The PDK used here is ASAP7 with modified .lib files: the timing, capacitance and power values were changed, while the .lef, .gds and wire RC files are unchanged. All results below are for the modified .lib, and differ from what the original PDK gives.

===== src/rtl/cpu_run_controller.sv =====
// cpu_run_controller
// Run-control FSM placed directly upstream of the CPU clock generator.
// PROCESS_FINISHED=1 holds the generated CPU clock (TICK) stopped. The FSM
// starts, single-steps, aborts and stops execution from host controls and
// the decoder's halt level. Rising edges of TICK are counted into a
// saturating CYCLE_COUNT that is cleared only by reset or an accepted START.
//
// Optional build macro: RUN_WATCHDOG_EN
//   Defined   : while RUN or STEP_PULSE, CYCLE_COUNT == WATCHDOG_LIMIT forces
//               DONE and sets the sticky TIMEOUT flag (cleared by START/reset).
//               A halt in the same cycle wins and TIMEOUT stays 0.
//   Undefined : no watchdog logic, TIMEOUT tied 0, WATCHDOG_LIMIT unused.
//
// Handshake/timing note: every control input is sampled on the rising edge
// of MAIN_CLOCK; every output is a register, so a decision taken on edge N
// is visible just after edge N and the clock generator reacts on edge N+1.
// Event priority per cycle: ABORT > HALT_DETECTED > watchdog > START /
// STEP_REQ / STEP_MODE. STATE_DBG mirrors the FSM state register.

module cpu_run_controller #(
    parameter int          CNT_W          = 16,
    parameter int unsigned WATCHDOG_LIMIT = 32'h0000_FFFF
) (
    input  logic             MAIN_CLOCK,
    input  logic             RESET_N,
    input  logic             START,
    input  logic             ABORT,
    input  logic             STEP_MODE,
    input  logic             STEP_REQ,
    input  logic             HALT_DETECTED,
    input  logic             TICK,
    output logic             PROCESS_FINISHED,
    output logic             RUNNING,
    output logic             DONE,
    output logic [CNT_W-1:0] CYCLE_COUNT,
    output logic             TIMEOUT,
    output logic [2:0]       STATE_DBG
);

    typedef enum logic [2:0] {
        S_IDLE       = 3'd0,
        S_RUN        = 3'd1,
        S_STEP_HOLD  = 3'd2,
        S_STEP_PULSE = 3'd3,
        S_DONE       = 3'd4
    } state_t;

    // A step releases the CPU clock for two MAIN_CLOCK cycles: the generator
    // restarts from TICK=0, so two cycles give one full high/low TICK period.
    localparam logic [1:0] STEP_LEN = 2'd2;

    state_t     state;
    state_t     state_nxt;
    logic       start_go;   // START accepted this cycle (clears count/timeout)
    logic       step_load;  // STEP_REQ accepted this cycle
    logic       wd_hit;     // watchdog limit reached (0 when feature absent)
    logic [1:0] step_cnt;
    logic       tick_d;
    logic       tick_rise;

    assign tick_rise = TICK & ~tick_d;
    assign STATE_DBG = state;

    // Next-state decision with the fixed event priority.
    always_comb begin
        state_nxt = state;
        start_go  = 1'b0;
        step_load = 1'b0;
        case (state)
            S_IDLE: begin
                if (!ABORT && START) begin
                    start_go  = 1'b1;
                    state_nxt = STEP_MODE ? S_STEP_HOLD : S_RUN;
                end
            end
            S_RUN: begin
                if (ABORT)              state_nxt = S_IDLE;
                else if (HALT_DETECTED) state_nxt = S_DONE;
                else if (wd_hit)        state_nxt = S_DONE;
                else if (STEP_MODE)     state_nxt = S_STEP_HOLD;
            end
            S_STEP_HOLD: begin
                if (ABORT)              state_nxt = S_IDLE;
                else if (HALT_DETECTED) state_nxt = S_DONE;
                else if (!STEP_MODE)    state_nxt = S_RUN;
                else if (STEP_REQ) begin
                    state_nxt = S_STEP_PULSE;
                    step_load = 1'b1;
                end
            end
            S_STEP_PULSE: begin
                // STEP_REQ is deliberately not looked at here: not queued.
                if (ABORT)                   state_nxt = S_IDLE;
                else if (HALT_DETECTED)      state_nxt = S_DONE;
                else if (wd_hit)             state_nxt = S_DONE;
                else if (step_cnt == 2'd1)   state_nxt = S_STEP_HOLD;
            end
            S_DONE: begin
                if (ABORT) state_nxt = S_IDLE;
                else if (START) begin
                    start_go  = 1'b1;
                    state_nxt = STEP_MODE ? S_STEP_HOLD : S_RUN;
                end
            end
            default: state_nxt = S_IDLE;
        endcase
    end

    // State register and registered status outputs derived from the next state.
    always_ff @(posedge MAIN_CLOCK or negedge RESET_N) begin
        if (!RESET_N) begin
            state            <= S_IDLE;
            PROCESS_FINISHED <= 1'b1;
            RUNNING          <= 1'b0;
            DONE             <= 1'b0;
            step_cnt         <= 2'd0;
        end else begin
            state            <= state_nxt;
            PROCESS_FINISHED <= !((state_nxt == S_RUN) || (state_nxt == S_STEP_PULSE));
            RUNNING          <= (state_nxt == S_RUN) || (state_nxt == S_STEP_PULSE);
            DONE             <= (state_nxt == S_DONE);
            if (step_load)
                step_cnt <= STEP_LEN;
            else if ((state == S_STEP_PULSE) && (step_cnt != 2'd0))
                step_cnt <= step_cnt - 2'd1;
        end
    end

    // TICK edge detector and saturating CPU cycle counter (counts in every state).
    always_ff @(posedge MAIN_CLOCK or negedge RESET_N) begin
        if (!RESET_N) begin
            tick_d      <= 1'b0;
            CYCLE_COUNT <= '0;
        end else begin
            tick_d <= TICK;
            if (start_go)
                CYCLE_COUNT <= '0;
            else if (tick_rise && (CYCLE_COUNT != {CNT_W{1'b1}}))
                CYCLE_COUNT <= CYCLE_COUNT + 1'b1;
        end
    end

`ifdef RUN_WATCHDOG_EN
    localparam logic [CNT_W-1:0] WD_LIMIT = CNT_W'(WATCHDOG_LIMIT);

    logic timeout_q;

    assign wd_hit  = (CYCLE_COUNT == WD_LIMIT);
    assign TIMEOUT = timeout_q;

    // Sticky timeout flag: set when the watchdog actually ends a run.
    always_ff @(posedge MAIN_CLOCK or negedge RESET_N) begin
        if (!RESET_N) begin
            timeout_q <= 1'b0;
        end else if (start_go) begin
            timeout_q <= 1'b0;
        end else if (((state == S_RUN) || (state == S_STEP_PULSE)) &&
                     !ABORT && !HALT_DETECTED && wd_hit) begin
            timeout_q <= 1'b1;
        end
    end
`else
    assign wd_hit  = 1'b0;
    assign TIMEOUT = 1'b0;
`endif

endmodule


===== config.mk =====
export PLATFORM = asap7
export DESIGN_NAME = cpu_run_controller
export DESIGN_NICKNAME = d
export VERILOG_FILES = /design/src/rtl/cpu_run_controller.sv
export SDC_FILE = /design/constraint.sdc
export NUM_CORES = 1
export LEC_CHECK = 0
export ABC_AREA = 1
export BC_NLDM_LIB_FILES = /design/modified/asap7sc7p5t_AO_RVT_FF_nldm_211120.lib /design/modified/asap7sc7p5t_INVBUF_RVT_FF_nldm_220122.lib /design/modified/asap7sc7p5t_OA_RVT_FF_nldm_211120.lib /design/modified/asap7sc7p5t_SIMPLE_RVT_FF_nldm_211120.lib /design/modified/asap7sc7p5t_SEQ_RVT_FF_nldm_220123.lib
export BUFFER_PORTS_ARGS = -buffer_cell BUFx4_ASAP7_75t_R
export CAP_MARGIN = 25
export CORE_UTILIZATION = 50
export CORNER = BC
export DETAILED_ROUTE_END_ITERATION = 10
export PLACE_DENSITY = 0.71
export SYNTH_ARGS = -nofsm -noshare
export SYNTH_HDL_FRONTEND = slang
export SYNTH_SLANG_ARGS = --single-unit

===== constraint.sdc =====
# times in ps, capacitances in fF
create_clock -name MAIN_CLOCK -period 485 [get_ports MAIN_CLOCK]
set_input_delay 24.25 -clock MAIN_CLOCK [delete_from_list [all_inputs] [get_ports MAIN_CLOCK]]
set_output_delay 24.25 -clock MAIN_CLOCK [all_outputs]
set_load 0.5 [all_outputs]

===== asap7_excerpts/config.mk =====
# From asap7/config.mk (excerpt)
# A value set with ?= is a default, which the design's own settings replace.
export DONT_USE_CELLS          = *x1p*_ASAP7* *xp*_ASAP7*
export DONT_USE_CELLS          += SDF* ICG*
export IO_PLACER_H             ?= M4
export IO_PLACER_V             ?= M5
export PLACE_DENSITY ?= 0.60
export MIN_ROUTING_LAYER       ?= M2
export MIN_CLK_ROUTING_LAYER   ?= M4
export MAX_ROUTING_LAYER       ?= M7

===== asap7_excerpts/tech.lef =====
# From asap7/lef/asap7_tech_1x_201209.lef (excerpt)
LAYER M1
  TYPE ROUTING ;
  DIRECTION VERTICAL ;
  PITCH 0.036 ;
  WIDTH 0.018 ;
END M1
LAYER M2
  TYPE ROUTING ;
  DIRECTION HORIZONTAL ;
  WIDTH 0.018 ;
  PITCH 0.045 0.036 ;
END M2
LAYER M3
  TYPE ROUTING ;
  DIRECTION VERTICAL ;
  PITCH 0.036 ;
  WIDTH 0.018 ;
END M3
LAYER M4
  TYPE ROUTING ;
  DIRECTION HORIZONTAL ;
  PITCH 0.048 ;
  WIDTH 0.024 ;
END M4
LAYER M5
  TYPE ROUTING ;
  DIRECTION VERTICAL ;
  PITCH 0.048 ;
  WIDTH 0.024 ;
END M5
LAYER M6
  TYPE ROUTING ;
  DIRECTION HORIZONTAL ;
  PITCH 0.064 ;
  WIDTH 0.032 ;
END M6
LAYER M7
  TYPE ROUTING ;
  DIRECTION VERTICAL ;
  PITCH 0.064 ;
  WIDTH 0.032 ;
  TYPE ROUTING ;
  DIRECTION VERTICAL ;
END M7
# From asap7/lef/asap7sc7p5t_28_R_1x_220121a.lef (excerpt)
SITE asap7sc7p5t
  CLASS CORE ;
  SIZE 0.054 BY 0.270 ;
END asap7sc7p5t

===== asap7_excerpts/setRC.tcl =====
# From asap7/setRC.tcl (excerpt)
# kohm/um and fF/um, for estimates until the routed wires are extracted.
set_layer_rc -layer M2 -resistance 4.62311E-02 -capacitance 1.84542E-01
set_layer_rc -layer M3 -resistance 3.63251E-02 -capacitance 1.53955E-01
set_layer_rc -layer M4 -resistance 2.03083E-02 -capacitance 1.89434E-01
set_layer_rc -layer M5 -resistance 1.93005E-02 -capacitance 1.71593E-01
set_layer_rc -layer M6 -resistance 1.18619E-02 -capacitance 1.76146E-01
set_layer_rc -layer M7 -resistance 1.25311E-02 -capacitance 1.47030E-01
set_wire_rc -signal -resistance 3.23151E-02 -capacitance 1.73323E-01
set_wire_rc -clock -resistance 5.13971E-02 -capacitance 1.44549E-01

===== asap7_excerpts/modified/cells.lib =====
/* Modified .lib (not the original ASAP7 values) */
/* Excerpt of the modified library that the flow read. Cells: for some kinds of gate, the type with
   the most total area after synthesis of the first run. Some cells of the worst setup path after
   layout of the first run are included. Delay tables are given for some arcs of that path, cut to
   the rows and columns near its slews and loads. The other tables are samples, cut to their first
   index points. All files have the units and conditions of the first. Other cells, attributes and
   tables are omitted. */
/* /design/modified/asap7sc7p5t_AO_RVT_FF_nldm_211120.lib (modified) */
library (asap7sc7p5t_AO_RVT_FF_nldm_211120) {
  delay_model : table_lookup;
  capacitive_load_unit (1,ff);
  leakage_power_unit : "1pW";
  time_unit : "1ps";
  voltage_unit : "1V";
  input_threshold_pct_fall : 50;
  input_threshold_pct_rise : 50;
  nom_voltage : 0.77;
  output_threshold_pct_fall : 50;
  output_threshold_pct_rise : 50;
  slew_lower_threshold_pct_fall : 10;
  slew_lower_threshold_pct_rise : 10;
  slew_upper_threshold_pct_fall : 90;
  slew_upper_threshold_pct_rise : 90;
  lu_table_template (delay_template_7x7_x1) {
    variable_1 : input_net_transition;
    variable_2 : total_output_net_capacitance;
  }
  cell (AO21x1_ASAP7_75t_R) {
    area : 0.08748;
    leakage_power () {
      value : 202.577;
    }
    pin (Y) {
      direction : output;
      function : "(A1 * A2) + (B)";
      timing () {
        related_pin : "A1";
        timing_sense : positive_unate;
        timing_type : combinational;
        cell_rise (delay_template_7x7_x1) {
          index_1 ("5, 10, 20");
          index_2 ("0.72, 1.44");
          values ( \
            "15.5049, 18.3653", \
            "16.6089, 19.4739", \
            "18.4368, 21.3542" \
          );
        }
      }
    }
    pin (A1) {
      direction : input;
      capacitance : 0.545607;
    }
    pin (A2) {
      direction : input;
      capacitance : 0.558072;
    }
    pin (B) {
      direction : input;
      capacitance : 0.558327;
    }
  }
}
/* /design/modified/asap7sc7p5t_INVBUF_RVT_FF_nldm_220122.lib (modified) */
library (asap7sc7p5t_INVBUF_RVT_FF_nldm_211120) {
  lu_table_template (delay_template_7x7_x1) {
    variable_1 : input_net_transition;
    variable_2 : total_output_net_capacitance;
  }
  cell (BUFx6f_ASAP7_75t_R) {
    area : 0.1458;
    leakage_power () {
      value : 300.07;
    }
    pin (Y) {
      direction : output;
      function : "A";
      timing () {
        related_pin : "A";
        timing_sense : positive_unate;
        timing_type : combinational;
        cell_rise (delay_template_7x7_x1) {
          index_1 ("5, 10");
          index_2 ("2.88, 5.76, 11.52");
          values ( \
            "15.6514, 18.0296, 22.1421", \
            "17.8573, 20.2234, 24.3002" \
          );
        }
      }
    }
    pin (A) {
      direction : input;
      capacitance : 0.946544;
    }
  }
  cell (INVx1_ASAP7_75t_R) {
    area : 0.04374;
    leakage_power () {
      value : 66.537;
    }
    pin (Y) {
      direction : output;
      function : "!A";
      timing () {
        related_pin : "A";
        timing_sense : negative_unate;
        timing_type : combinational;
        cell_rise (delay_template_7x7_x1) {
          index_1 ("20, 40");
          index_2 ("2.88, 5.76, 11.52, 23.04");
          values ( \
            "12.6987, 18.7055, 30.5822, 54.315", \
            "16.9382, 24.1808, 36.2458, 60.0734" \
          );
        }
      }
    }
    pin (A) {
      direction : input;
      capacitance : 0.608507;
    }
  }
}
/* /design/modified/asap7sc7p5t_OA_RVT_FF_nldm_211120.lib (modified) */
library (asap7sc7p5t_OA_RVT_FF_nldm_211120) {
  lu_table_template (delay_template_7x7_x1) {
    variable_1 : input_net_transition;
    variable_2 : total_output_net_capacitance;
  }
  cell (OAI21x1_ASAP7_75t_R) {
    area : 0.11664;
    leakage_power () {
      value : 206.959;
    }
    pin (Y) {
      direction : output;
      function : "(!A1 * !A2) + (!B)";
      timing () {
        related_pin : "A1";
        timing_sense : negative_unate;
        timing_type : combinational;
        cell_rise (delay_template_7x7_x1) {
          index_1 ("5, 10, 20");
          index_2 ("0.72, 1.44");
          values ( \
            "8.61523, 10.7802", \
            "10.3164, 12.4474", \
            "13.1553, 15.7912" \
          );
        }
      }
    }
    pin (A1) {
      direction : input;
      capacitance : 0.879839;
    }
    pin (A2) {
      direction : input;
      capacitance : 0.766033;
    }
    pin (B) {
      direction : input;
      capacitance : 0.979012;
    }
  }
}
/* /design/modified/asap7sc7p5t_SIMPLE_RVT_FF_nldm_211120.lib (modified) */
library (asap7sc7p5t_SIMPLE_RVT_FF_nldm_250407) {
  lu_table_template (delay_template_7x7) {
    variable_1 : input_net_transition;
    variable_2 : total_output_net_capacitance;
  }
  power_lut_template (power_template_7x7) {
    variable_1 : input_transition_time;
    variable_2 : total_output_net_capacitance;
  }
  cell (AND3x1_ASAP7_75t_R) {
    area : 0.08748;
    cell_leakage_power : 81.8925;
    leakage_power () {
      value : 81.8925;
    }
    pin (Y) {
      direction : output;
      function : "(A * B * C)";
      timing () {
        related_pin : "A";
        timing_sense : positive_unate;
        timing_type : combinational;
        cell_fall (delay_template_7x7) {
          index_1 ("10, 20");
          index_2 ("1.44, 2.88, 5.76, 11.52");
          values ( \
            "12.4053, 15.5599, 21.6171, 33.6212", \
            "14.6363, 17.8447, 23.9237, 35.9406" \
          );
        }
      }
    }
    pin (A) {
      direction : input;
      capacitance : 0.522658;
    }
    pin (B) {
      direction : input;
      capacitance : 0.489958;
    }
    pin (C) {
      direction : input;
      capacitance : 0.516334;
    }
  }
  cell (NAND2x1_ASAP7_75t_R) {
    area : 0.08748;
    cell_leakage_power : 102.962;
    leakage_power () {
      value : 102.962;
    }
    pin (Y) {
      direction : output;
      function : "(!A) + (!B)";
      timing () {
        related_pin : "B";
        timing_sense : negative_unate;
        timing_type : combinational;
        cell_fall (delay_template_7x7) {
          index_1 ("20, 40");
          index_2 ("0.72, 1.44");
          values ( \
            "6.69856, 8.86322", \
            "8.02233, 10.9273" \
          );
        }
      }
      internal_power () {
        related_pin : "B";
        rise_power (power_template_7x7) {
          index_1 ("5, 10");
          index_2 ("0.72, 1.44");
          values ( \
            "0.240863, 0.263341", \
            "0.219681, 0.239183" \
          );
        }
      }
    }
    pin (A) {
      direction : input;
      capacitance : 0.787655;
    }
    pin (B) {
      direction : input;
      capacitance : 0.788801;
    }
  }
  cell (NOR2x1_ASAP7_75t_R) {
    area : 0.08748;
    cell_leakage_power : 71.5617;
    leakage_power () {
      value : 71.5617;
    }
    pin (Y) {
      direction : output;
      function : "(!A * !B)";
      timing () {
        related_pin : "A";
        timing_sense : negative_unate;
        timing_type : combinational;
        cell_rise (delay_template_7x7) {
          index_1 ("5, 10");
          index_2 ("0.72, 1.44");
          values ( \
            "6.0407, 7.72253", \
            "7.12574, 8.86125" \
          );
        }
      }
      internal_power () {
        related_pin : "B";
        rise_power (power_template_7x7) {
          index_1 ("5, 10, 20");
          index_2 ("0.72, 1.44");
          values ( \
            "0.536155, 0.548545", \
            "0.522379, 0.532654", \
            "0.519944, 0.525158" \
          );
        }
      }
    }
    pin (A) {
      direction : input;
      capacitance : 1.03497;
    }
    pin (B) {
      direction : input;
      capacitance : 1.04898;
    }
  }
  cell (OR3x1_ASAP7_75t_R) {
    area : 0.08748;
    cell_leakage_power : 163.815;
    leakage_power () {
      value : 163.815;
    }
    pin (Y) {
      direction : output;
      function : "(A) + (B) + (C)";
      timing () {
        related_pin : "A";
        timing_sense : positive_unate;
        timing_type : combinational;
        cell_rise (delay_template_7x7) {
          index_1 ("5, 10");
          index_2 ("0.72, 1.44, 2.88");
          values ( \
            "7.48915, 9.04958, 11.9743", \
            "8.54415, 10.1066, 13.037" \
          );
        }
      }
    }
    pin (A) {
      direction : input;
      capacitance : 0.477197;
    }
    pin (B) {
      direction : input;
      capacitance : 0.447627;
    }
    pin (C) {
      direction : input;
      capacitance : 0.471776;
    }
  }
  cell (TIEHIx1_ASAP7_75t_R) {
    area : 0.04374;
    cell_leakage_power : 2.21401;
    leakage_power () {
      value : 2.21401;
    }
    pin (H) {
      direction : output;
      function : "1";
    }
  }
  cell (XOR2x2_ASAP7_75t_R) {
    area : 0.16038;
    cell_leakage_power : 276.01;
    leakage_power () {
      value : 276.01;
    }
    pin (Y) {
      direction : output;
      function : "(A * !B) + (!A * B)";
      timing () {
        related_pin : "A";
        timing_sense : non_unate;
        timing_type : combinational;
        cell_rise (delay_template_7x7) {
          index_1 ("5, 10, 20");
          index_2 ("1.44, 2.88");
          values ( \
            "24.8792, 27.6636", \
            "26.4595, 29.2484", \
            "29.208, 31.9992" \
          );
        }
      }
    }
    pin (A) {
      direction : input;
      capacitance : 0.776744;
    }
    pin (B) {
      direction : input;
      capacitance : 0.843757;
    }
  }
}
/* /design/modified/asap7sc7p5t_SEQ_RVT_FF_nldm_220123.lib (modified) */
library (asap7sc7p5t_SEQ_RVT_FF_nldm_220123) {
  lu_table_template (delay_template_7x7) {
    variable_1 : input_net_transition;
    variable_2 : total_output_net_capacitance;
  }
  power_lut_template (passive_power_template_7x1) {
    variable_1 : input_transition_time;
  }
  cell (DFFASRHQNx1_ASAP7_75t_R) {
    area : 0.37908;
    leakage_power () {
      value : 461.424;
    }
    pin (QN) {
      direction : output;
      function : "IQN";
      timing () {
        related_pin : "CLK";
        timing_sense : non_unate;
        timing_type : rising_edge;
        cell_fall (delay_template_7x7) {
          index_1 ("20, 40, 80");
          index_2 ("1.44, 2.88, 5.76");
          values ( \
            "48.3558, 55.187, 65.5884", \
            "52.8344, 59.6556, 70.0654", \
            "58.7832, 65.6084, 76.0134" \
          );
        }
      }
    }
    pin (CLK) {
      direction : input;
      capacitance : 0.442774;
      internal_power () {
        when : "(!D * !RESETN * !SETN * !QN)";
        rise_power (passive_power_template_7x1) {
          index_1 ("5, 10, 20");
          values ( \
            "0.28098, 0.276914, 0.272976" \
          );
        }
      }
    }
    pin (D) {
      direction : input;
      capacitance : 0.548618;
    }
    pin (RESETN) {
      direction : input;
      capacitance : 0.70656;
    }
    pin (SETN) {
      direction : input;
      capacitance : 1.02472;
    }
    ff (IQN,IQNN) {
      clear : "!SETN";
      clocked_on : "CLK";
      next_state : "!D";
      preset : "!RESETN";
    }
  }
}

Results with the modified .lib:
## Use of the excerpt's cells after synthesis of the first run

Instances and area:

| library cell | number | area of all instances (um^2) |
|---|---|---|
| DFFASRHQNx1 | 23 | 8.719 |
| NAND2x1 | 33 | 2.887 |
| NOR2x1 | 24 | 2.100 |
| INVx1 | 42 | 1.837 |
| OAI21x1 | 14 | 1.633 |
| AND3x1 | 7 | 0.612 |
| XOR2x2 | 3 | 0.481 |
| AO21x1 | 5 | 0.437 |
| BUFx6f | 3 | 0.437 |
| OR3x1 | 5 | 0.437 |
| TIEHIx1 | 1 | 0.044 |
| other types (19) | 43 | 5.365 |
| all cells | 203 | 24.990 |

## Slew, load and delay along the final worst setup path of the first run

With extracted wires. A load is pins plus wire; the timer also models wire resistance, so a delay can differ from the table's value at that load.

- Kind: reg2reg
- Clock arrival at the launching flip-flop: 47.3 ps

Arcs:

| library cell | pins | edge in and out | input wire delay (ps) | input transition (ps) | fanout | output load (fF) | arc delay (ps) | output arrival (ps) |
|---|---|---|---|---|---|---|---|---|
| DFFASRHQNx1 | CLK to QN | rise to fall | 0.0 | 37.3 | 6 | 4.43 | 64.3 | 111.7 |
| NAND2x1 | B to Y | fall to rise | 0.4 | 39.3 | 3 | 1.90 | 16.6 | 128.6 |
| INVx1 | A to Y | rise to fall | 0.2 | 19.5 | 3 | 1.98 | 9.1 | 137.9 |
| AND3x1 | A to Y | fall to fall | 0.2 | 11.7 | 7 | 4.91 | 19.8 | 157.8 |
| INVx1 | A to Y | fall to rise | 1.0 | 25.3 | 12 | 13.15 | 34.9 | 193.7 |
| NAND2x2 | A to Y | rise to fall | 1.3 | 66.5 | 7 | 7.07 | 17.0 | 212.0 |
| INVx1 | A to Y | fall to rise | 0.6 | 25.9 | 4 | 3.40 | 15.0 | 227.6 |
| NAND2x1 | B to Y | rise to fall | 0.2 | 20.6 | 1 | 0.78 | 6.9 | 234.7 |
| NAND2x1 | A to Y | fall to rise | 0.0 | 8.6 | 1 | 0.72 | 7.9 | 242.7 |

- Arrival time: 242.8 ps
- Data required time: 520.9 ps
- Path slack: 278.1 ps

Results with the modified .lib:
==> results.md, run 1 <==
- FF-to-FF Start: STATE_DBG[1]$_DFF_PN0_
- Power density over the cells: approximately 4100 mW/mm²
- TritonCTS Sinks: 23
- CTS-repair resized insts: 0
- IR drop worst, VDD: 1110 µV
- M2 routed wirelength after detailed routing: between 150 and 200 µm
- Total of warnings raised by yosys: 1
- Normalized max-slew margin: 79.2%
- Start point of the worst min-delay path: ABORT
- Transition time of the tightest slew-check pin: 66.5 ps
- Max-capacitance violation count: 0
- Setup crit start: STATE_DBG[1]$_DFF_PN0_
- Number of nets with antenna violations after routing: 0
- Fin Clk Skew: 4.38 ps
- P&R area growth vs syn: 19.8%
- Total routed wirelength: about 410 µm
- Data required time of the worst path: roughly 520 ps
- Overall global routing resource usage: about 6.8%
- Cell count after synthesis: about 200
- Avg WL per Cell: 1.35 µm
- Per-cell via count in the routed design: around 5.5
- Inserted Clock Buffers: 3
- Portion of synthesized cell area occupied by the leading cell type: roughly a third
- Async S/R FF share, synth: 100%
- Combined flip-flop and latch cell area: roughly 8.7 µm²
- Number of register bits inferred by synthesis: 23
- Arrival time reported for the critical path endpoint: 243 ps
- Clock latency on the worst-skew pair: around 49 ps
- Largest net degree at the start of global routing: 18
- Vias in the first global route: roughly 1.6k
- Number of primary I/O pins: 31
- Diode insertion count for antenna repair: 0
- Area of the core: between 40 and 50 µm²
- Post-synthesis sequential area ratio: about a third
- Vias after detailed routing: 1,691
- Weighted congestion reported at the end of routability-driven placement: 0.510
- Library cells used by synthesis: 30
- Highest achievable clock rate: 4.83 GHz
- GRT overflow: 0
- Fill count: between 300 and 400
- Cells taking the most area after synthesis: DFFASRHQNx1 (35%), NAND2x1 (12%), NOR2x1 (8.4%), INVx1 (7.4%), OAI21x1 (6.5%)
- Status: completed
- Number of max-slew violations in the final report: 0
- Nature of the critical path startpoint: flip-flop
- Clock tree buffer depth: 2
- Final Cycle Share: ~43%
- Area of combinational cells with multiple inputs: 13.0 µm²
- Share of post-route cells with drive strength above 1: between 20% and 30%
- Finish-stage setup viols: 0
- Amount of wire on M3 after detailed routing: between 150 and 200 µm
- Worst Setup Path Type: flip-flop to flip-flop
- CP endpoint kind: flip-flop
- Number of remaining DRC errors: 0
- Setup repair after global routing missed its margin: false
- Port Buffers: 29
- Area of the die: between 80 and 90 µm²
- Std-Cell Rows: 25
- Post-DP HPWL: 328 µm
- Effective utilization at floorplan: between 50% and 60%
- Iteration-0 DRC Markers: 27
- Chip width: slightly above 9 µm
- Util after Layout: between 60% and 70%
- Net total in the final layout: about 260
- Global-route wire length before repair: roughly 710 µm
- Syn avg cell area: between 0.1 and 0.15 µm²
- DR pass1 iterations: 4
- Min-Delay Path Class: input port to flip-flop
- Root buffer cell: BUFx2
- Final Hold Vio Count: 0
- Top flip-flop cell by instance count after synthesis: DFFASRHQNx1
- Leakage: around 0.025 µW
- Clock slew seen by the registers of the worst setup and hold paths: ~37 ps
- List of most frequent post-synthesis cells: INVx1 (42), NAND2x1 (33), NOR2x1 (24), DFFASRHQNx1 (23), OAI21x1 (14)
- Library cell with the largest summed area after synthesis: DFFASRHQNx1
- TritonCTS clock tree: built
- M4 WL post-DR: roughly 30 µm
- Time the final worst path needs with I/O delays and setup: just over 200 ps
- Top fanout value on the critical path: 12
- Final total negative setup slack: 0 ps
- Mapped Area: ~25 µm²
- H-tree depth reported by CTS: 1
- Most frequent cell after synthesis: INVx1
- DIE HEIGHT: between 9 and 10 µm
[area by class of cell]
type	count	share of cell area (%)
clock buffers	3	0.730
well taps	50	4.87
multi-input cells	124	43.4
tie cells	24	3.51
clock inverters	1	0.195
inverters	43	6.33
flip-flops and latches	23	29.1
repair buffers	37	11.8
[cells in the final DEF, fill, tap and decap left out, drive strengths merged, types with 3 or more instances in the layout]
cell type	netlist	final
NOR3	3	3
OR3	5	5
AND3	8	8
INV	43	44
XOR2	3	3
BUF	11	40
NAND2	39	39
AO21	5	5
NOR2	29	29
NAND3	6	6
OAI21	14	14
DFFASRHQN	23	23
TIEHI	1	23
OR4	3	3
[critical path, cell delays in order, from the launching register on]
cell and delay [ps]:
DFFASRHQNx1 64, NAND2x1 17, INVx1 9, AND3x1 20, INVx1 35, NAND2x2 17, INVx1 15, NAND2x1 7
NAND2x1 8
[state kept, by name, indices dropped and copies added (netlist names)]
signal            cells
CYCLE_COUNT          16
DONE                  1
STATE_DBG             2
step_cnt              2
PROCESS_FINISHED      1
tick_d                1
[cell families after synthesis]
family | share of synthesized area, %
AO/OA/AOI/OAI | 8.69
XOR/XNOR | 2.57
buffers and inverters | 12.7
flip-flops | 34.9
other | 0.350
AND/OR/NAND/NOR | 40.8
[per-layer routing]
| metal | part of all wire, % | GRT usage, % |
|---|---|---|
| M2 | 40 | 16.2 |
| M3 | 47 | 12.9 |
| M4 | 7.3 | 1.71 |
| M5 | 4.8 | 2.11 |
| M6 | 0 | 0 |
| M7 | 0 | 0 |
[metrics by stage]
stage	instance area [µm²]	setup slack, ps	instances	power, µW	hold slack [ps]
finish	29.9	278	305	122	4.32
global route	29.9	269	305	126	2.77
CTS	29.9	280	304	122	0.229
detailed placement	29.1	286	293	92.5	37.1
global placement	29.1	286	293	92.4	37.1
floorplan	26.0	303	225	86.5	-3.61
[where the power goes]
group          internal (µW)  switching (µW)  total [µW]
Clock                   8.80            20.3        29.1
Sequential              45.6            7.07        52.7
Combinational           21.1            18.6        39.8
[path summary, 6_finish.rpt]
path	cells after the start	slack [ps]	to
max	8	278	CYCLE_COUNT[7]$_DFFE_PN0P_
min	4	4	step_cnt[1]$_DFFE_PN0P_
max reg2reg	8	278	CYCLE_COUNT[7]$_DFFE_PN0P_
min reg2reg	1	54	CYCLE_COUNT[0]$_DFFE_PN0P_
max in group asynchronous	4	421	CYCLE_COUNT[14]$_DFFE_PN0P_
min in group asynchronous	3	10	tick_d$_DFF_PN0_
[what timing repair did]
item | 4_1_cts | 5_1_grt
setup buffers | 0 | 0
endpoints found under the hold margin | 25 | 1
hold buffers | 7 | 1
No activity file was read; power rests on OpenSTA's default activity.
==> run 2, diff against run 1 <==
clock period = 197 ps   (was 485 ps; I/O delays follow)
Results with the modified .lib:
==> results.md, run 2 (synthesis gave the netlist of run 1 again) <==
- Final Cycle Share: 93.9%
- Switching power total: around 110 µW
- Global-route wire length before repair: between 700 and 800 µm
- Largest net degree at the start of global routing: 24
- Combinational share of power: about 37%
- Area of the core: roughly 47 µm²
- Time the final worst path needs with I/O delays and setup: roughly 190 ps
- Avg WL per Cell: ~1.3 µm
- Diode insertion count for antenna repair: 0
- P&R area growth vs syn: 26.5%
- Status: completed
- Total routed wirelength: around 440 µm
- H-tree depth reported by CTS: 1
- Area of the die: 82.2 µm²
- Largest register by flop count: CYCLE_COUNT
- Transition time of the tightest slew-check pin: between 90 and 100 ps
- Inserted Clock Buffers: 3
- Fin Clk Skew: 3.93 ps
- Clk network pwr share: approximately 23%
- Post-CTS Repair Setup Buffers: 0
- Port Buffers: 29
- Highest achievable clock rate: 5.41 GHz
- Critical Path Most Common Cell: NAND2x2
- Number of remaining DRC errors: 0
- FF-to-FF setup slack: between 10 and 15 ps
- CP max stage cell: DFFASRHQNx1
- Leading cell type in the layout, fill and taps excluded: INVx1
- Share of post-route cells with drive strength above 1: 29.8%
- Chip width: between 9 and 10 µm
- Overall global routing resource usage: under 10%
- Clock slew seen by the registers of the worst setup and hold paths: 36 ps
- Final Hold Vio Count: 0
- Largest stage delay on the critical path: approximately 58 ps
- Setup repair after global routing missed its margin: false
- Data required time of the worst path: about 230 ps
- Worst Setup Path Type: flip-flop to flip-flop
- Per-cell via count in the routed design: about 5.4
- Switching part of the total: around 37%
- Effective utilization at floorplan: 52.7%
- Worst Hold Path Cells: 3
- Arrival time reported for the critical path endpoint: 220 ps
- Number of primary I/O pins: 31
- Net total in the final layout: approximately 280
- DR pass1 iterations: 3
- Weighted congestion reported at the end of routability-driven placement: ~0.52
- Highest-count cells in the layout ignoring fill and taps: INVx1 (42), NAND2x1 (33), BUFx4 (29), NOR2x1 (24)
- Number of max-slew violations in the final report: 0
- Util after Layout: roughly 67%
- TritonCTS clock tree: built
- Crit. path cell count: 9
- Min Hold Slack: between 2 and 3 ps
- Normalized max-slew margin: 70.6%
- Leakage: between 0.02 and 0.03 µW
- Min-Delay Path Class: input port to flip-flop
- Post-DP HPWL: approximately 360 µm
- Root buffer cell: BUFx2
- Fill count: around 290
- GRT overflow: 0
- Vias in the first global route: ~1.7k
- IR drop worst, VDD: ~3300 µV
- Top fanout value on the critical path: 17
- Design internal power: between 150 and 200 µW
- Power density over the cells: 9740 mW/mm²
- TritonCTS Sinks: 23
- Worst setup timing slack at the placement stage: around 19 ps
- Cell-by-cell trace of the critical path: NOR2x2, NAND2x2, NOR2x2, NAND2x2, NAND2x2, NAND2x2, INVx1, NAND2x1, NAND2x1
- Gate family responsible for the most delay along the worst path: simple AND/OR/NAND/NOR gates
- Vias after detailed routing: approximately 1.8k
- Std-Cell Rows: 25
- Number of flip-flops under the largest register name: 16
- Iteration-0 DRC Markers: 8
- Reg power frac: between 30% and 40%
- DIE HEIGHT: about 9 µm
- Max-capacitance violation count: 0
- Number of nets with antenna violations after routing: 0
- Critical path buffers and inverters: 1
- Power Total: ~300 µW
- CP endpoint kind: flip-flop
- Cell count of the worst reg-to-reg path: 9
- Clock latency on the worst-skew pair: between 40 and 50 ps
- Finish-stage setup viols: 0
- Final total negative setup slack: 0 ps
- Clock tree buffer depth: 2
- Nature of the critical path startpoint: flip-flop
- Final critical-path setup slack: 12.0 ps
## run 2: cell count changes in the layout (fill, tap and decap cells not counted), sizes merged
cell and delta:
BUF +20
## run 2: cell type report
type	count	area (µm²)	area share, %
multi-input cells	124	13.0	41.1
flip-flops and latches	23	8.72	27.6
repair buffers	57	5.22	16.5
inverters	43	1.90	5.99
well taps	50	1.46	4.61
tie cells	24	1.05	3.32
clock buffers	3	0.219	0.692
clock inverters	1	0.0583	0.184
## run 2: final timing paths
| path | startpoint | end |
|---|---|---|
| setup reg to reg | CYCLE_COUNT[0]$_DFFE_PN0P_ | CYCLE_COUNT[9]$_DFFE_PN0P_ |
| max in group asynchronous | RESET_N | PROCESS_FINISHED$_DFF_PN1_ |
| hold / removal | TICK | tick_d$_DFF_PN0_ |
| hold reg to reg | CYCLE_COUNT[13]$_DFFE_PN0P_ | CYCLE_COUNT[13]$_DFFE_PN0P_ |
| min in group asynchronous | RESET_N | CYCLE_COUNT[15]$_DFFE_PN0P_ |
| setup / recovery | CYCLE_COUNT[0]$_DFFE_PN0P_ | CYCLE_COUNT[9]$_DFFE_PN0P_ |
## run 2: per-stage QoR
| stage | instance area (µm²) | std cells |
|---|---|---|
| global placement | 30.4 | 308 |
| global route | 31.6 | 325 |
| finish | 31.6 | 325 |
| CTS | 31.6 | 325 |
| detailed placement | 30.4 | 308 |
| floorplan | 26.0 | 225 |
## run 2: routing by layer
metal,track usage (%),vias up,routed length (µm)
M4,1.81,25,31
M7,0,-,0
M2,15.6,931,171
M3,14.8,84,216
M5,1.79,0,19
M1,-,730,-
M6,0,0,0
## run 2: worst min-delay path, stage by stage
cell	delay, ps
BUFx2	14
BUFx4	25
BUFx2	19
## run 2: what timing repair did
item                      4_1_cts  5_1_grt
hold buffers                   13        0
hold endpoints to repair       30        0
gates resized for setup         0        0
## run 2: power groups by stage
stage | sequential [µW] | clock, µW | combinational (µW)
2_1_floorplan | 123 | 0 | 89.7
3_3_place_gp | 126 | 0 | 110
3_5_place_dp | 126 | 0 | 111
4_1_cts | 123 | 72.3 | 115
5_1_grt | 124 | 75.7 | 121
6_report | 123 | 70.2 | 115
==> run 3, diff against run 2 <==
--- a/config.mk
+++ b/config.mk
@@ -10,4 +10,5 @@
 export BUFFER_PORTS_ARGS = -buffer_cell BUFx4_ASAP7_75t_R
 export CAP_MARGIN = 25
+export CORE_ASPECT_RATIO = 1.1
 export CORE_UTILIZATION = 50
 export CORNER = BC
--- a/constraint.sdc
+++ b/constraint.sdc
@@ -3,3 +3,3 @@
 set_input_delay 9.85 -clock MAIN_CLOCK [delete_from_list [all_inputs] [get_ports MAIN_CLOCK]]
 set_output_delay 9.85 -clock MAIN_CLOCK [all_outputs]
-set_load 0.5 [all_outputs]
+set_load 1 [all_outputs]
Results with the modified .lib:
==> results.md, run 3 (synthesis gave the netlist of run 1 again) <==
- Status: completed
- Min-Delay Endpoint: STATE_DBG[0]$_DFF_PN0_
- Inserted Clock Buffers: 3
- Cell count of the worst reg-to-reg path: 8
- DIE HEIGHT: between 9 and 10 µm
- Leading cell type in the layout, fill and taps excluded: INVx1
- Worst Setup Path Type: flip-flop to flip-flop
- Data required time of the worst path: ~230 ps
- FF-to-FF setup slack: 6 ps
- Clock slew seen by the registers of the worst setup and hold paths: about 34 ps
- Area of the core: 48.8 µm²
- Vias after detailed routing: around 1.8k
- Number of primary I/O pins: 31
- Largest register by flop count: CYCLE_COUNT
- Min-Delay Path Class: input port to flip-flop
- Highest achievable clock rate: approximately 5.2 GHz
- IR drop worst, VDD: approximately 2600 µV
- Clock tree buffer depth: 2
- Arrival time reported for the critical path endpoint: approximately 230 ps
- Root buffer cell: BUFx2
- Power Total: around 320 µW
- Finish-stage setup viols: 0
- CP endpoint kind: flip-flop
- TritonCTS Sinks: 23
- Final Cycle Share: 97.0%
- Time the final worst path needs with I/O delays and setup: around 190 ps
- Transition time of the tightest slew-check pin: just over 100 ps
- Highest-count cells in the layout ignoring fill and taps: INVx1 (42), NAND2x1 (33), BUFx4 (30), NOR2x1 (24)
- Post-DP HPWL: between 300 and 400 µm
- Placed insts: ~310
- Area of the die: 82.3 µm²
- Leakage: 0.0283 µW
- Fin Clk Skew: between 4 and 5 ps
- Avg WL per Cell: approximately 1.3 µm
- Vias in the first global route: ~1.7k
- Iteration-0 DRC Markers: 40
- Port Buffers: 29
- Largest net degree at the start of global routing: 24
- Chip width: 8.74 µm
- Number of nets with antenna violations after routing: 0
- Nature of the critical path startpoint: flip-flop
- Final design area excluding fillers: around 32 µm²
- Largest stage delay on the critical path: 52 ps
- Cell-by-cell trace of the critical path: BUFx3, INVx1, AND3x1, NOR2x1, OR5x1, BUFx2, NAND2x1, BUFx2
- Cell area after placement: about 31 µm²
- Normalized max-slew margin: about two thirds
- Max-capacitance violation count: 0
- Overall global routing resource usage: 7.03%
- Effective utilization at floorplan: between 50% and 60%
- Diode insertion count for antenna repair: 0
- End of the worst register-to-register path: STATE_DBG[1]$_DFF_PN0_
- Post-route insts no fill: 330
- Number of remaining DRC errors: 0
- Start point of the worst min-delay path: STEP_MODE
- Worst Hold Path Cells: 4
- Per-cell via count in the routed design: around 5.4
- Global-route wire length before repair: approximately 740 µm
- Total routed wirelength: ~430 µm
- CP max stage cell: DFFASRHQNx1
- Share of post-route cells with drive strength above 1: between 30 and 40%
- Net total in the final layout: 285
- Top fanout value on the critical path: 5
- H-tree depth reported by CTS: 1
- TritonCTS clock tree: built
- GRT overflow: 0
- Weighted congestion reported at the end of routability-driven placement: approximately 0.53
- Critical Path Most Common Cell: BUFx2
- Power density over the cells: 10,000 mW/mm²
- P&R area growth vs syn: 27.8%
- FF-to-FF Start: STATE_DBG[1]$_DFF_PN0_
- Clock latency on the worst-skew pair: 48 ps
- Number of max-slew violations in the final report: 0
- Number of flip-flops under the largest register name: 16
- Final Hold Vio Count: 0
- Std-Cell Rows: 27
- DR pass1 iterations: 2
## run 3: routing by layer
| layer | track usage (%) | vias up | wire [µm] |
|---|---|---|---|
| M1 | - | 732 | - |
| M2 | 16.8 | 944 | 175 |
| M3 | 13.6 | 72 | 214 |
| M4 | 1.45 | 21 | 28 |
| M5 | 2.36 | 0 | 14 |
| M6 | 0 | 0 | 0 |
| M7 | 0 | - | 0 |
## run 3: worst max-delay path: cells and delay by family, from the launching register on
family | cells | cell delay, ps
buffers and inverters | 4 | 72
DFF | 1 | 52
and+or+nand+nor | 4 | 57
## run 3: worst max-delay path by stage
stage                          startpoint                    endpoint  slack (ps)  depth (start not counted)
3_5_place_dp   CYCLE_COUNT[0]$_DFFE_PN0P_  CYCLE_COUNT[7]$_DFFE_PN0P_          20                          9
3_3_place_gp   CYCLE_COUNT[0]$_DFFE_PN0P_  CYCLE_COUNT[7]$_DFFE_PN0P_          22                          9
4_1_cts            STATE_DBG[1]$_DFF_PN0_      STATE_DBG[1]$_DFF_PN0_           5                          8
5_1_grt            STATE_DBG[1]$_DFF_PN0_      STATE_DBG[1]$_DFF_PN0_        -0.3                          8
2_1_floorplan      STATE_DBG[1]$_DFF_PN0_  CYCLE_COUNT[3]$_DFFE_PN0P_          15                          8
6_report           STATE_DBG[1]$_DFF_PN0_      STATE_DBG[1]$_DFF_PN0_           6                          8
## run 3: where the power goes
| group | internal [µW] | switching, µW | total (µW) |
|---|---|---|---|
| combinational | 62.0 | 56.8 | 119 |
| clock | 31.4 | 46.9 | 78.3 |
| sequential | 112 | 10.6 | 123 |
| total | 206 | 114 | 320 |
## run 3: layout make-up
type / instances / area, µm²
Fill cell: 298 / 16.9
Multi-Input combinational cell: 124 / 13.0
Sequential cell: 23 / 8.72
Timing Repair Buffer: 58 / 5.37
Inverter: 43 / 1.90
Tap cell: 54 / 1.57
Tie cell: 24 / 1.05
Clock buffer: 4 / 0.321
## run 3: what timing repair did
action	CTS	global route
hold buffers	12	1
endpoints found under the hold margin	29	1
endpoints found under the setup margin	0	1
resized for setup	0	0
setup buffers	0	1
## run 3: per-stage QoR
| stage | utilization (%) | setup TNS [ps] | hold WS [ps] | worst slack (ps) |
|---|---|---|---|---|
| 2_1_floorplan | - | 0 | -18.0 | 15.1 |
| 6_report | 65.4 | 0 | 2.17 | 6.00 |
| 3_3_place_gp | 62.6 | 0 | 22.6 | 22.5 |
| 3_5_place_dp | 62.6 | 0 | 22.6 | 20.1 |
| 4_1_cts | 65.1 | 0 | 0.562 | 5.34 |
| 5_1_grt | 65.4 | -0.308 | 0.548 | -0.308 |
